[src/rtl/ram_loader_pkg.sv]
// rtl/ram_loader_pkg.sv - shared FSM encodings, frame constants and helpers for ram_loader
package ram_loader_pkg;

    // Frame layout
    localparam logic [7:0] SYNC_BYTE  = 8'hA5;
    localparam int         ADDR_BYTES = 4;
    localparam int         LEN_BYTES  = 2;
    localparam int         WORD_BYTES = 4;

    // Loader FSM encoding
    typedef logic [2:0] ldr_state_t;
    localparam ldr_state_t ST_IDLE = 3'd0;
    localparam ldr_state_t ST_ADDR = 3'd1;
    localparam ldr_state_t ST_LEN  = 3'd2;
    localparam ldr_state_t ST_DATA = 3'd3;
    localparam ldr_state_t ST_CSUM = 3'd4;
    localparam ldr_state_t ST_DONE = 3'd5;

    // UART receiver FSM encoding
    typedef logic [1:0] rx_state_t;
    localparam rx_state_t RX_IDLE  = 2'd0;
    localparam rx_state_t RX_START = 2'd1;
    localparam rx_state_t RX_DATA  = 2'd2;
    localparam rx_state_t RX_STOP  = 2'd3;

    // Index of the final byte of a multi-byte field
    function automatic logic [1:0] field_last(input int nbytes);
        return 2'(nbytes - 1);
    endfunction

endpackage

[src/rtl/ram_loader_uart_rx_byte.sv]
// rtl/ram_loader_uart_rx_byte.sv - 8N1 UART byte receiver with input synchronizer
module uart_rx_byte
    import ram_loader_pkg::*;
#(
    parameter int CLKS_PER_BIT = 104
) (
    input  logic       clk,
    input  logic       reset,
    input  logic       rx,
    output logic [7:0] byte_data,
    output logic       byte_valid,
    output logic       framing_err
);

    localparam logic [15:0] BIT_LAST  = 16'(CLKS_PER_BIT - 1);
    localparam logic [15:0] HALF_LAST = 16'(CLKS_PER_BIT / 2 - 1);

    logic        r_rx_meta;
    logic        r_rx_sync;
    logic        r_rx_prev;
    rx_state_t   r_state;
    logic [15:0] r_cnt;
    logic [2:0]  r_bit;
    logic [7:0]  r_shift;
    logic        r_valid;
    logic        r_ferr;

    // Two-flop synchronizer plus one delayed copy for falling-edge detection
    always_ff @(posedge clk or posedge reset) begin
        if (reset) begin
            r_rx_meta <= 1'b1;
            r_rx_sync <= 1'b1;
            r_rx_prev <= 1'b1;
        end else begin
            r_rx_meta <= rx;
            r_rx_sync <= r_rx_meta;
            r_rx_prev <= r_rx_sync;
        end
    end

    // Bit timing: confirm start at half bit, then sample every bit centre
    always_ff @(posedge clk or posedge reset) begin
        if (reset) begin
            r_state <= RX_IDLE;
            r_cnt   <= '0;
            r_bit   <= '0;
            r_shift <= '0;
            r_valid <= 1'b0;
            r_ferr  <= 1'b0;
        end else begin
            r_valid <= 1'b0;
            r_ferr  <= 1'b0;
            case (r_state)
                RX_IDLE: begin
                    if (r_rx_prev && !r_rx_sync) begin
                        r_state <= RX_START;
                        r_cnt   <= '0;
                    end
                end
                RX_START: begin
                    if (r_cnt == HALF_LAST) begin
                        r_cnt   <= '0;
                        r_bit   <= '0;
                        // A glitch that is already high again is not a start bit
                        r_state <= r_rx_sync ? RX_IDLE : RX_DATA;
                    end else begin
                        r_cnt <= r_cnt + 16'd1;
                    end
                end
                RX_DATA: begin
                    if (r_cnt == BIT_LAST) begin
                        r_cnt   <= '0;
                        r_shift <= {r_rx_sync, r_shift[7:1]};
                        r_bit   <= r_bit + 3'd1;
                        if (r_bit == 3'd7) begin
                            r_state <= RX_STOP;
                        end
                    end else begin
                        r_cnt <= r_cnt + 16'd1;
                    end
                end
                RX_STOP: begin
                    if (r_cnt == BIT_LAST) begin
                        r_cnt   <= '0;
                        r_state <= RX_IDLE;
                        if (r_rx_sync) begin
                            r_valid <= 1'b1;
                        end else begin
                            r_ferr  <= 1'b1;
                        end
                    end else begin
                        r_cnt <= r_cnt + 16'd1;
                    end
                end
                default: r_state <= RX_IDLE;
            endcase
        end
    end

    assign byte_data   = r_shift;
    assign byte_valid  = r_valid;
    assign framing_err = r_ferr;

endmodule

[src/rtl/ram_loader.sv]
// rtl/ram_loader.sv - UART frame loader writing words to a RAM data port; LOADER_CHECKSUM_EN adds a checksum byte
module ram_loader
    import ram_loader_pkg::*;
#(
    parameter int CLKS_PER_BIT = 104
) (
    input  logic        clk,
    input  logic        reset,
    input  logic        rx,
    output logic [31:2] ram_addr,
    output logic [3:0]  ram_wstrb,
    output logic [31:0] ram_wdata,
    output logic        busy,
    output logic        done,
    output logic        err
);

`ifdef LOADER_CHECKSUM_EN
    localparam ldr_state_t ST_AFTER_DATA = ST_CSUM;
`else
    localparam ldr_state_t ST_AFTER_DATA = ST_DONE;
`endif

    logic [7:0]  w_byte_data;
    logic        w_byte_valid;
    logic        w_framing_err;
    logic [15:0] w_len;
    logic [31:0] w_word;
    logic        w_unused_addr_lsb;

    ldr_state_t  r_state;
    logic [1:0]  r_idx;
    logic [23:0] r_addr_sr;
    logic [7:0]  r_len_lo;
    logic [15:0] r_words_left;
    logic [23:0] r_word_sr;
    logic [29:0] r_word_addr;
    logic [29:0] r_ram_addr;
    logic [3:0]  r_wstrb;
    logic [31:0] r_wdata;
    logic        r_err;
`ifdef LOADER_CHECKSUM_EN
    logic [7:0]  r_csum;
`endif

    uart_rx_byte #(
        .CLKS_PER_BIT (CLKS_PER_BIT)
    ) u_rx (
        .clk         (clk),
        .reset       (reset),
        .rx          (rx),
        .byte_data   (w_byte_data),
        .byte_valid  (w_byte_valid),
        .framing_err (w_framing_err)
    );

    // Fields arrive little-endian, so the incoming byte is always the top one
    assign w_len             = {w_byte_data, r_len_lo};
    assign w_word            = {w_byte_data, r_word_sr};
    assign w_unused_addr_lsb = ^r_addr_sr[1:0];

    // Frame parser and RAM write sequencer
    always_ff @(posedge clk or posedge reset) begin
        if (reset) begin
            r_state      <= ST_IDLE;
            r_idx        <= '0;
            r_addr_sr    <= '0;
            r_len_lo     <= '0;
            r_words_left <= '0;
            r_word_sr    <= '0;
            r_word_addr  <= '0;
            r_ram_addr   <= '0;
            r_wstrb      <= '0;
            r_wdata      <= '0;
            r_err        <= 1'b0;
`ifdef LOADER_CHECKSUM_EN
            r_csum       <= '0;
`endif
        end else begin
            r_wstrb <= '0;
            case (r_state)
                ST_IDLE: begin
                    if (w_byte_valid && (w_byte_data == SYNC_BYTE)) begin
                        r_state <= ST_ADDR;
                        r_idx   <= '0;
                        r_err   <= 1'b0;
`ifdef LOADER_CHECKSUM_EN
                        r_csum  <= '0;
`endif
                    end
                end
                ST_ADDR: begin
                    if (w_byte_valid) begin
                        r_addr_sr <= {w_byte_data, r_addr_sr[23:8]};
                        r_idx     <= r_idx + 2'd1;
                        if (r_idx == field_last(ADDR_BYTES)) begin
                            // Byte offset bits are dropped; the RAM is word addressed
                            r_word_addr <= {w_byte_data, r_addr_sr[23:2]};
                            r_idx       <= '0;
                            r_state     <= ST_LEN;
                        end
                    end
                end
                ST_LEN: begin
                    if (w_byte_valid) begin
                        if (r_idx != field_last(LEN_BYTES)) begin
                            r_len_lo <= w_byte_data;
                            r_idx    <= r_idx + 2'd1;
                        end else begin
                            r_words_left <= w_len;
                            r_idx        <= '0;
                            r_state      <= (w_len == 16'd0) ? ST_AFTER_DATA : ST_DATA;
                        end
                    end
                end
                ST_DATA: begin
                    if (w_byte_valid) begin
`ifdef LOADER_CHECKSUM_EN
                        r_csum    <= r_csum ^ w_byte_data;
`endif
                        r_word_sr <= {w_byte_data, r_word_sr[23:8]};
                        r_idx     <= r_idx + 2'd1;
                        if (r_idx == field_last(WORD_BYTES)) begin
                            r_idx        <= '0;
                            r_wstrb      <= 4'hF;
                            r_ram_addr   <= r_word_addr;
                            r_wdata      <= w_word;
                            r_word_addr  <= r_word_addr + 30'd1;
                            r_words_left <= r_words_left - 16'd1;
                            if (r_words_left == 16'd1) begin
                                r_state <= ST_AFTER_DATA;
                            end
                        end
                    end
                end
`ifdef LOADER_CHECKSUM_EN
                ST_CSUM: begin
                    if (w_byte_valid) begin
                        if (w_byte_data != r_csum) begin
                            r_err <= 1'b1;
                        end
                        r_state <= ST_DONE;
                    end
                end
`endif
                ST_DONE: begin
                    r_state <= ST_IDLE;
                end
                default: r_state <= ST_IDLE;
            endcase
            // A bad stop bit abandons the frame wherever the parser is
            if (w_framing_err) begin
                r_err   <= 1'b1;
                r_idx   <= '0;
                r_state <= ST_IDLE;
            end
        end
    end

    assign ram_addr  = r_ram_addr;
    assign ram_wstrb = r_wstrb;
    assign ram_wdata = r_wdata;
    assign busy      = (r_state != ST_IDLE);
    assign done      = (r_state == ST_DONE);
    assign err       = r_err;

endmodule

[config.mk]
export PLATFORM = asap7
export DESIGN_NAME = ram_loader
export DESIGN_NICKNAME = d
export VERILOG_FILES = /design/src/rtl/ram_loader_pkg.sv /design/src/rtl/ram_loader_uart_rx_byte.sv /design/src/rtl/ram_loader.sv
export SDC_FILE = /design/constraint.sdc
export NUM_CORES = 1
export LEC_CHECK = 0
export BUFFER_PORTS_ARGS = -buffer_cell BUFx2_ASAP7_75t_R
export CORE_MARGIN = 1.5
export CORE_UTILIZATION = 60
export CORNER = WC
export DETAILED_ROUTE_END_ITERATION = 8
export GPL_TIMING_DRIVEN = 0
export PLACE_DENSITY = 0.88
export SETUP_SLACK_MARGIN = 10.0
export SKIP_LAST_GASP = 1
export SYNTH_ARGS = -nofsm -noshare
export SYNTH_HDL_FRONTEND = slang
export SYNTH_SLANG_ARGS = --single-unit
[constraint.sdc]
# times in ps, capacitances in fF
create_clock -name clk -period 3730 [get_ports clk]
set_input_delay 373 -clock clk [delete_from_list [all_inputs] [get_ports clk]]
set_output_delay 373 -clock clk [all_outputs]
set_load 2 [all_outputs]
==> reports/summary.md, run 1 <==
## Run status
* complete, no violations — status

## Floorplanning
* 352.9 um2 — floorplan die area
* 60.55% — Initial Utilization
* 246.9 um2 — core box area
* 58 — Core Rows
* 72 — count of boundary I/O pins
* 18.79 um — floorplan die height
* 18.79 um — Die Wd

## Final layout
* 1451 — Non-Filler Instances
* 0 — antenna diode count
* 28.24% — layout cell share with drive strength beyond 1
* 16.73% — layout overhead on the synthesized area
* DFFASRHQNx1 (203), TIEHIx1 (203), BUFx2 (144), INVx1 (134), OA21x2 (122) — highest-count cells in the layout ignoring fill and taps
* 1324 — Final nets

## Synth
* 0% — adder-cell share of the synthesized area
* 1 — warning count from the yosys run
* 203 — flip-flop and latch count after synthesis
* 0.1470 um2 — post-synthesis average cell area
* 1017 — post-synthesis cell count
* 0.8581% — XOR/XNOR share of the synthesized area
* compound AO/OA/AOI/OAI gates — main combinational cell family by area after synthesis
* 37 — number of distinct library cells after synthesis
* 17.75% — area share of and/or/nand/nor cells after synthesis
* 149.5 um2 — mapped cell area
* 21.96% — synthesized-area fraction occupied by ao, oa, aoi and oai cells
* 51.47% — post-synthesis sequential area ratio

## STA
* 62.46% — remaining max-slew budget at the tightest pin
* 0 — final hold viol count
* 0 — Final Slew Violations
* 21.29% — final cycle utilization of the critical path
* 10.36 ps — setup clock skew after layout
* 2936 ps — final worst slack
* 794.2 ps — clock period minus worst slack
* 0 — final-report setup violation count
* 0 ps — setup TNS
* 1.259 GHz — highest attainable clock frequency
* 120.1 ps — Slew @ Worst Pin
* false — setup repair after global routing missed its margin

## Drt
* 2.072 um — average detailed-routed wire length per instance
* 4 — first-pass iteration count of the detailed router
* 0 — DRC violations left
* 7.342 — number of vias per cell
* 3.007 mm — aggregate routed wire length
* 0 — DRT antenna net count
* 10.65k — number of vias after detailed routing
* 256 — number of DRC markers in iteration 0

## Clocking
* 0 — post-CTS setup repair buffer count
* 1 — H-tree depth
* 24 — number of buffers created by CTS
* 22 ps — Worst-path clk slew
* 141 ps — worst skew pair latency
* 203 — number of sinks on the clock net
* 0 — count of instances resized after the clock tree is built
* BUFx4 — Clk Tree Root Cell
* built — clock tree from TritonCTS
* 0 — total of hold buffers inserted after clock tree synthesis
* 3 — buffer depth of the longest clock path

## Global routing
* 0 — Remaining Overflow, GRT
* 4.794 mm — global-route wire length before repair
* 10.32% — GRT Overall Usage
* 42 — maximum number of pins on one net before global-route repair
* 9590 — vias in the first global route

## Worst setup path
* DFFASRHQNx1 — critical-path cell with the highest stage delay
* flop to output port — type of the worst setup path
* 3357 ps — required time of the critical path
* BUFx2 — critical path's most frequent cell
* flop — Worst setup SP type
* 85 ps — Max stage delay on crit path
* output port — capturing element type of the critical path
* 7 — worst r2r path cells
* r_word_addr[0] — RR Startpoint
* BUFx2 > INVx1 > AND3x1 > BUFx2 — cell breakdown of the critical path
* 9 — maximum fanout count along the critical path
* r_word_addr[29] — r2r endpoint
* 421 ps — signal arrival time at the worst endpoint
* 3145 ps — register-to-register path setup slack

## Min path
* u_rx.r_rx_meta — Worst Min Path Start
* u_rx.r_rx_sync — endpoint of the worst hold path
* flop to flop — path class of the lowest-slack min-delay path
* 1 — worst hold path cell count

## Placement
* 1411 — Cells after DPL
* 3084 ps — post-placement setup slack
* 71 — quantity of I/O buffers inserted on ports
* 0.5950 — Routability Congestion
* 2.198 mm — half-perimeter wire length after detailed placement

## Pwr
* 464.9 nW/um2 — Cell Pwr Density
* 2117 nW — static leakage power
* 0.0002513 V — Worst IR Drop VDD

## Flow run
* 0 — max-capacitance violation count

-- worst max-delay path, delay by kind of cell (launching register included) --
| kind | cells | cell delay (ps) |
|---|---|---|
| flops | 1 | 85 |
| buf+inv | 3 | 141 |
| simple gates | 1 | 55 |
-- cells by family (layout without fill, tap and decap cells) --
kind of cell | count (synthesis) | in the layout
buffers and inverters | 209 | 325
DFF | 203 | 203
other | 1 | 203
xor gates and xnor gates | 8 | 8
AOI/OAI and AO/OA | 305 | 305
and+or+nand+nor | 291 | 291
-- through the flow --
stage               hold WS (ps)  power, mW  instance area, um2  utilization (%)
floorplan                  67.23    0.03986               158.4                -
CTS                        71.62    0.08110               174.5            70.68
finish                     70.88    0.08115               174.5            70.68
global placement           68.43    0.04071               166.9            67.60
global route               74.53    0.08339               174.5            70.68
detailed placement         71.50    0.04132               168.6            68.26
-- cell usage after synthesis --
library cell	count	area, um2
AO21x1	58	5.074
BUFx2	65	4.739
OR3x1	34	2.974
XNOR2x2	3	0.4811
AO32x1	16	1.866
NOR2x1	21	1.837
AND5x1	7	0.8165
OA21x2	122	12.45
OR4x1	16	1.633
OR5x2	2	0.2624
TIEHIx1	1	0.04374
BUFx8	1	0.1750
AO21x2	2	0.2041
OR2x2	7	0.6124
OR4x2	3	0.3499
OR5x1	4	0.4666
AND3x1	42	3.674
BUFx6f	5	0.7290
INVx1	135	5.905
AOI211x1	2	0.3499
AOI21x1	43	5.016
OAI22x1	5	0.7290
AO221x1	1	0.1458
XOR2x2	5	0.8019
AND2x2	30	2.624
NOR3x1	1	0.1604
BUFx3	1	0.08748
AOI22x1	5	0.7290
OAI21x1	22	2.566
BUFx5	2	0.2333
AO22x2	2	0.2916
DFFASRHQNx1	203	76.95
AND4x1	17	1.735
NAND2x1	106	9.273
AND4x2	1	0.1166
AO22x1	18	2.362
OA211x2	9	1.050
-- cell type report --
class                      instances  area, um2
sequential                       203      76.95
buffer                            74      5.963
clock buffer                      39      5.905
multi-input combinational        604      60.65
clock inverter                     1    0.07290
tap                              116      3.383
inverter                         135      5.949
fill                            1144      72.39
tie                              203      8.879
timing repair buffer              76      6.780
-- layer usage --
layer	global-route usage [%]	wire length, um	up-vias
M7	0	1	-
M6	0	0	2
M5	2.453	96	2
M4	2.090	380	107
M3	21.63	1541	850
M2	24.37	987	5864
M1	-	-	3828
-- flip-flops by register name, summed over array words and instances (netlist names) --
register,cells
ram_addr,30
r_idx,2
u_rx.r_rx_meta,1
r_word_sr,24
r_state,3
ram_wstrb,1
r_words_left,16
u_rx.framing_err,1
r_addr_sr,22
u_rx.r_rx_prev,1
ram_wdata,32
u_rx.byte_data,8
r_word_addr,30
u_rx.r_bit,3
u_rx.r_rx_sync,1
u_rx.r_state,2
r_len_lo,8
err,1
u_rx.byte_valid,1
u_rx.r_cnt,16
-- where the power goes --
group,switching (mW),internal [mW]
Sequential,0.00109,0.0294
Combinational,0.00477,0.00345
Clock,0.0170,0.0233
Total,0.0229,0.0562
-- how the worst max path moves through the flow --
stage | startpoint | end | slack (ps)
after floorplan | reset | u_rx.r_rx_meta | 2120
after global placement | reset | u_rx.r_rx_meta | 1815
after detailed placement | r_state[0] | done | 3084
after CTS | r_state[0] | done | 2935
after global routing | r_state[0] | done | 2917
final | r_state[0] | done | 2936
Note: power is estimated with default switching activity, not from simulation.
==> inputs of run 2 (changes only) <==
Settings changed: ABC_AREA from default to 1.
Clock period 3730 ps to 783 ps, I/O delays scaled along.
==> run 2 against run 1 <==
Sequential power rose to 4.7 times the previous value. Register-to-register slack got worse by 2900 ps. Die area rose by 8.7%. Worst setup slack got worse by 2700 ps. Clock skew rose by 1.4 ps. Sequential cell count did not move. Global-route usage fell by 0.34 points. Clock power rose to 5.0 times the previous value. Combinational power rose to 5.4 times the previous value. Synthesized area rose by 10%. Critical path type unchanged.
==> reports/summary.md, run 2 <==
## Floorplanning
* 60 — Core Rows
* 19.59 um — Die Wd
* 383.6 um2 — floorplan die area
* 267.7 um2 — core box area
* 61.67% — Initial Utilization
* 72 — count of boundary I/O pins
* 19.59 um — floorplan die height

## Synth
* 0.1356 um2 — post-synthesis average cell area
* NOR2x1 (222), DFFASRHQNx1 (203), INVx1 (189), NAND2x1 (149), AO21x1 (143) — most frequent cells after synthesis
* 1 — warning count from the yosys run
* DFFASRHQNx1 — most common flop cell mapped by yosys
* 32 — number of distinct library cells after synthesis
* 165.1 um2 — mapped cell area
* NOR2x1 — cell with the most instances after synthesis
* 100.0% — FFs w/ async S/R, synth
* DFFASRHQNx1 (47%), NOR2x1 (12%), NAND2x1 (7.9%), AO21x1 (7.6%), INVx1 (5.0%) — top cells by area in the synthesized netlist
* DFFASRHQNx1 — cell taking the most area after synthesis
* 1217 — post-synthesis cell count
* 203 — flip-flop and latch count after synthesis
* 46.62% — share of Yosys cell area claimed by the top area cell type
* 46.62% — post-synthesis sequential area ratio

## Final layout
* 191.1 um2 — Final Cell Area
* 1529 — Final nets
* 18.32% — layout cell share with drive strength beyond 1
* 32 — max reg flops
* 15.77% — layout overhead on the synthesized area
* NOR2x1 — most common cell after layout, fill and taps aside
* 1665 — Non-Filler Instances
* NOR2x1 (222), DFFASRHQNx1 (203), TIEHIx1 (203), INVx1 (188), NAND2x1 (149) — highest-count cells in the layout ignoring fill and taps
* 0 — antenna diode count
* 71.39% — utilization of the core after routing

## STA
* 53.59% — remaining max-slew budget at the tightest pin
* 148.5 ps — Slew @ Worst Pin
* 0 ps — setup TNS
* 0 — final-report setup violation count
* 7.619 ps — hold slack final
* 11.76 ps — setup clock skew after layout
* 0 — final hold viol count
* 68.12% — final cycle utilization of the critical path
* 1.875 GHz — highest attainable clock frequency
* 533.4 ps — clock period minus worst slack
* false — setup repair after global routing missed its margin
* 0 — Final Slew Violations
* 249.6 ps — final worst slack

## Placement
* 1614 — Cells after DPL
* 0.5774 — Routability Congestion
* 184.2 um2 — Placed Area
* 71 — quantity of I/O buffers inserted on ports
* 288.9 ps — post-placement setup slack
* 2.451 mm — half-perimeter wire length after detailed placement

## Drt
* 4 — first-pass iteration count of the detailed router
* 0 — DRC violations left
* 6.775 — number of vias per cell
* 0 — DRT antenna net count
* 1.913 um — average detailed-routed wire length per instance
* 232 — number of DRC markers in iteration 0
* 11.28k — number of vias after detailed routing
* 3.185 mm — aggregate routed wire length

## Clocking
* 143 ps — worst skew pair latency
* 0 — count of instances resized after the clock tree is built
* BUFx4 — Clk Tree Root Cell
* built — clock tree from TritonCTS
* 1 — H-tree depth
* 203 — number of sinks on the clock net
* 3 — buffer depth of the longest clock path
* 25 — number of buffers created by CTS
* 0 — post-CTS setup repair buffer count
* 23 ps — Worst-path clk slew

## Run status
* complete, no violations — status

## Worst setup path
* buffers and inverters — family with the most delay on the worst path
* 455 ps — signal arrival time at the worst endpoint
* flop — Worst setup SP type
* flop to output port — type of the worst setup path
* INVx2 > BUFx2 > AND3x1 > BUFx2 — cell breakdown of the critical path
* 705 ps — required time of the critical path
* DFFASRHQNx1 — critical-path cell with the highest stage delay
* r_state[0] — Setup crit start
* BUFx2 — critical path's most frequent cell
* output port — capturing element type of the critical path
* r_state[0] — RR Startpoint
* 3 — Worst Path Buf+Inv
* 10 — maximum fanout count along the critical path
* 123 ps — Max stage delay on crit path

## Pwr
* 2177 nW — static leakage power
* 0.4002 mW — Overall Power
* 2094 nW/um2 — Cell Pwr Density
* 0.001450 V — Worst IR Drop VDD

## Min path
* input pin to asynchronous set/reset pin — path class of the lowest-slack min-delay path

## Flow run
* 0 — max-capacitance violation count

## Global routing
* 58 — maximum number of pins on one net before global-route repair
* 10.25k — vias in the first global route
* 9.972% — GRT Overall Usage
* 0 — Remaining Overflow, GRT
* 5.165 mm — global-route wire length before repair

==> run 2: cell type report <==
| type | count | area [um2] |
|---|---|---|
| Clock buffer | 42 | 6.269 |
| Fill cell | 1343 | 76.59 |
| Tap cell | 120 | 3.499 |
| Timing Repair Buffer | 80 | 7.057 |
| Inverter | 192 | 8.529 |
| Buffer | 49 | 4.170 |
| Sequential cell | 203 | 76.95 |
| Clock inverter | 4 | 0.2916 |
| Tie cell | 203 | 8.879 |
| Multi-Input combinational cell | 772 | 75.45 |
==> run 2: layer usage <==
layer | routed length (um) | track usage [%] | vias up
M6 | 0 | 0 | 0
M3 | 1680 | 21.94 | 802
M7 | 0 | 0 | -
M2 | 1067 | 23.29 | 6158
M1 | - | - | 4221
M4 | 361 | 1.682 | 99
M5 | 76 | 1.543 | 0
==> run 2: worst paths after layout <==
kind | end | slack [ps] | depth (start not counted)
min in group clk | u_rx.r_rx_meta | 15 | 4
min | r_words_left[6] | 8 | 4
max | done | 250 | 4
min reg2reg | u_rx.r_rx_sync | 68 | 1
max reg2reg | ram_addr[14] | 274 | 9
max in group asynchronous | u_rx.r_rx_prev | 630 | 5
==> run 2: power by group <==
part | leakage, nW | switching [mW] | internal, mW
Clock | 119 | 0.0848 | 0.118
Combinational | 1690 | 0.0346 | 0.0172
Sequential | 368 | 0.00474 | 0.139
Total | 2180 | 0.124 | 0.274
==> run 2: worst register-to-register path: cells and delay by family, from the launching register on <==
family / cells / stage delay, ps
compound gates: 1 / 36
simple gates: 4 / 149
flops: 1 / 118
buf+inv: 4 / 171
==> run 2: cell families (layout without fill, tap and decap cells) <==
logic type | Yosys count | count (layout) | synth area share, %
compound gates | 296 | 296 | 18.24
simple gates | 470 | 470 | 26.89
xor+xnor | 6 | 6 | 0.5829
flops | 203 | 203 | 46.62
other cells | 1 | 203 | 0.02650
buf+inv | 241 | 367 | 7.649
==> run 2: timing repair <==
action / CTS / global route
endpoints found under the hold margin: 31 / 0
hold buffers: 5 / 0
setup endpoints to repair: 0 / 0
==> inputs of run 3 (changes only) <==
Clock period 783 ps to 540 ps, I/O delays scaled along.
==> run 3 against run 2 <==
Sequential share of layout area barely moved. Highest routed layer unchanged. Critical path type is now flop to flop. Register-to-register slack got worse by 240 ps. Global-route usage rose by 0.22 points. Total power rose by 49%. Via count rose by 0.14%. Combinational power rose by 44%. Clock skew rose by 4.0 ps. Die area did not move. Worst hold slack improved by 1.7 ps.
==> reports/summary.md, run 3 (synthesis results as in run 2) <==
## Drt
* 4 — first-pass iteration count of the detailed router
* 11.30k — number of vias after detailed routing
* 3.245 mm — aggregate routed wire length
* 1.950 um — average detailed-routed wire length per instance
* 257 — number of DRC markers in iteration 0
* 0 — DRT antenna net count
* 6.788 — number of vias per cell
* 0 — DRC violations left

## STA
* 0 — final-report setup violation count
* 94.01% — final cycle utilization of the critical path
* 1.970 GHz — highest attainable clock frequency
* 0 — Final Slew Violations
* 15.71 ps — setup clock skew after layout
* false — setup repair after global routing missed its margin
* 0 ps — setup TNS
* 155.9 ps — Slew @ Worst Pin
* 507.7 ps — clock period minus worst slack
* 9.271 ps — hold slack final
* 51.30% — remaining max-slew budget at the tightest pin
* 0 — final hold viol count

## Final layout
* NOR2x1 — most common cell after layout, fill and taps aside
* 71.41% — utilization of the core after routing
* 18.26% — layout cell share with drive strength beyond 1
* NOR2x1 (222), DFFASRHQNx1 (203), TIEHIx1 (203), INVx1 (188), NAND2x1 (149) — highest-count cells in the layout ignoring fill and taps
* 1531 — Final nets
* 32 — max reg flops
* 1664 — Non-Filler Instances
* 15.80% — layout overhead on the synthesized area
* 0 — antenna diode count

## Worst setup path
* 651 ps — required time of the critical path
* flop — Worst setup SP type
* 619 ps — signal arrival time at the worst endpoint
* flop — capturing element type of the critical path
* flop to flop — type of the worst setup path
* 8 — worst r2r path cells
* 10 — maximum fanout count along the critical path

## Run status
* complete, no violations — status

## Global routing
* 80 — maximum number of pins on one net before global-route repair
* 5.236 mm — global-route wire length before repair
* 0 — Remaining Overflow, GRT
* 10.19% — GRT Overall Usage
* 10.53k — vias in the first global route

## Floorplanning
* 19.59 um — floorplan die height
* 383.6 um2 — floorplan die area
* 267.7 um2 — core box area
* 19.59 um — Die Wd
* 61.67% — Initial Utilization
* 60 — Core Rows
* 72 — count of boundary I/O pins

## Placement
* 2.451 mm — half-perimeter wire length after detailed placement
* 71 — quantity of I/O buffers inserted on ports
* 0.5826 — Routability Congestion
* 1612 — Cells after DPL

## Pwr
* 3116 nW/um2 — Cell Pwr Density
* 0.002979 V — Worst IR Drop VDD
* 2179 nW — static leakage power

## Clocking
* 203 — number of sinks on the clock net
* 149 ps — worst skew pair latency
* 20 ps — Worst-path clk slew
* BUFx4 — Clk Tree Root Cell
* built — clock tree from TritonCTS
* 1 — H-tree depth
* 26 — number of buffers created by CTS
* 3 — buffer depth of the longest clock path

## Flow run
* 0 — max-capacitance violation count

## Min path
* input pin to asynchronous set/reset pin — path class of the lowest-slack min-delay path

## run 3: routing by layer
layer	part of all wire [%]	wire length [um]	global-route usage, %
M6	0	0	0
M4	11	362	1.964
M5	3.1	100	2.231
M7	0	0	0
M3	53	1711	22.36
M2	33	1070	23.05
## run 3: cell type report
cell class | count | area [um2]
inverters | 192 | 8.602
well taps | 120 | 3.499
repair buffers | 81 | 6.736
clock buffers | 43 | 6.780
fillers | 1316 | 76.53
plain buffers | 49 | 4.170
flip-flops and latches | 203 | 76.95
tie cells | 203 | 8.879
clock inverters | 1 | 0.08748
multi-input cells | 772 | 75.45
## run 3: worst max-delay path, cell delays in order, from the launching register on
cell,delay (ps)
DFFASRHQNx1,130
NAND2x2,59
NOR2x2,38
INVx3,44
NOR2x2,50
BUFx6f,50
BUFx6f,39
NAND2x1,19
OA21x2,36
## run 3: stage by stage
stage | power [mW] | instance area, um2 | setup WS [ps]
6_report | 0.5956 | 191.2 | 32.33
2_1_floorplan | 0.2779 | 173.9 | 70.72
3_3_place_gp | 0.2843 | 182.6 | -67.41
3_5_place_dp | 0.2881 | 183.6 | 41.15
5_1_grt | 0.6142 | 191.2 | 26.13
4_1_cts | 0.5960 | 191.1 | 24.62
## run 3: final timing paths
path                                 from               to  slack, ps
max reg2reg                    r_state[2]     ram_addr[23]         32
min in group clk                       rx   u_rx.r_rx_meta         10
max in group asynchronous           reset      ram_addr[8]        371
min                                 reset  r_words_left[6]          9
min reg2reg                u_rx.r_rx_meta   u_rx.r_rx_sync         69
max                            r_state[2]     ram_addr[23]         32
## run 3: timing repair
action	4_1_cts	5_1_grt
setup endpoints to repair	0	1
hold buffers	7	0
setup buffers	0	1
endpoints found under the hold margin	53	0
## run 3: power breakdown
| part | switching [mW] | total, mW | leakage, nW | internal, mW |
|---|---|---|---|---|
| clock | 0.124 | 0.311 | 127 | 0.187 |
| sequential | 0.00690 | 0.208 | 368 | 0.201 |
| combinational | 0.0509 | 0.0769 | 1680 | 0.0243 |
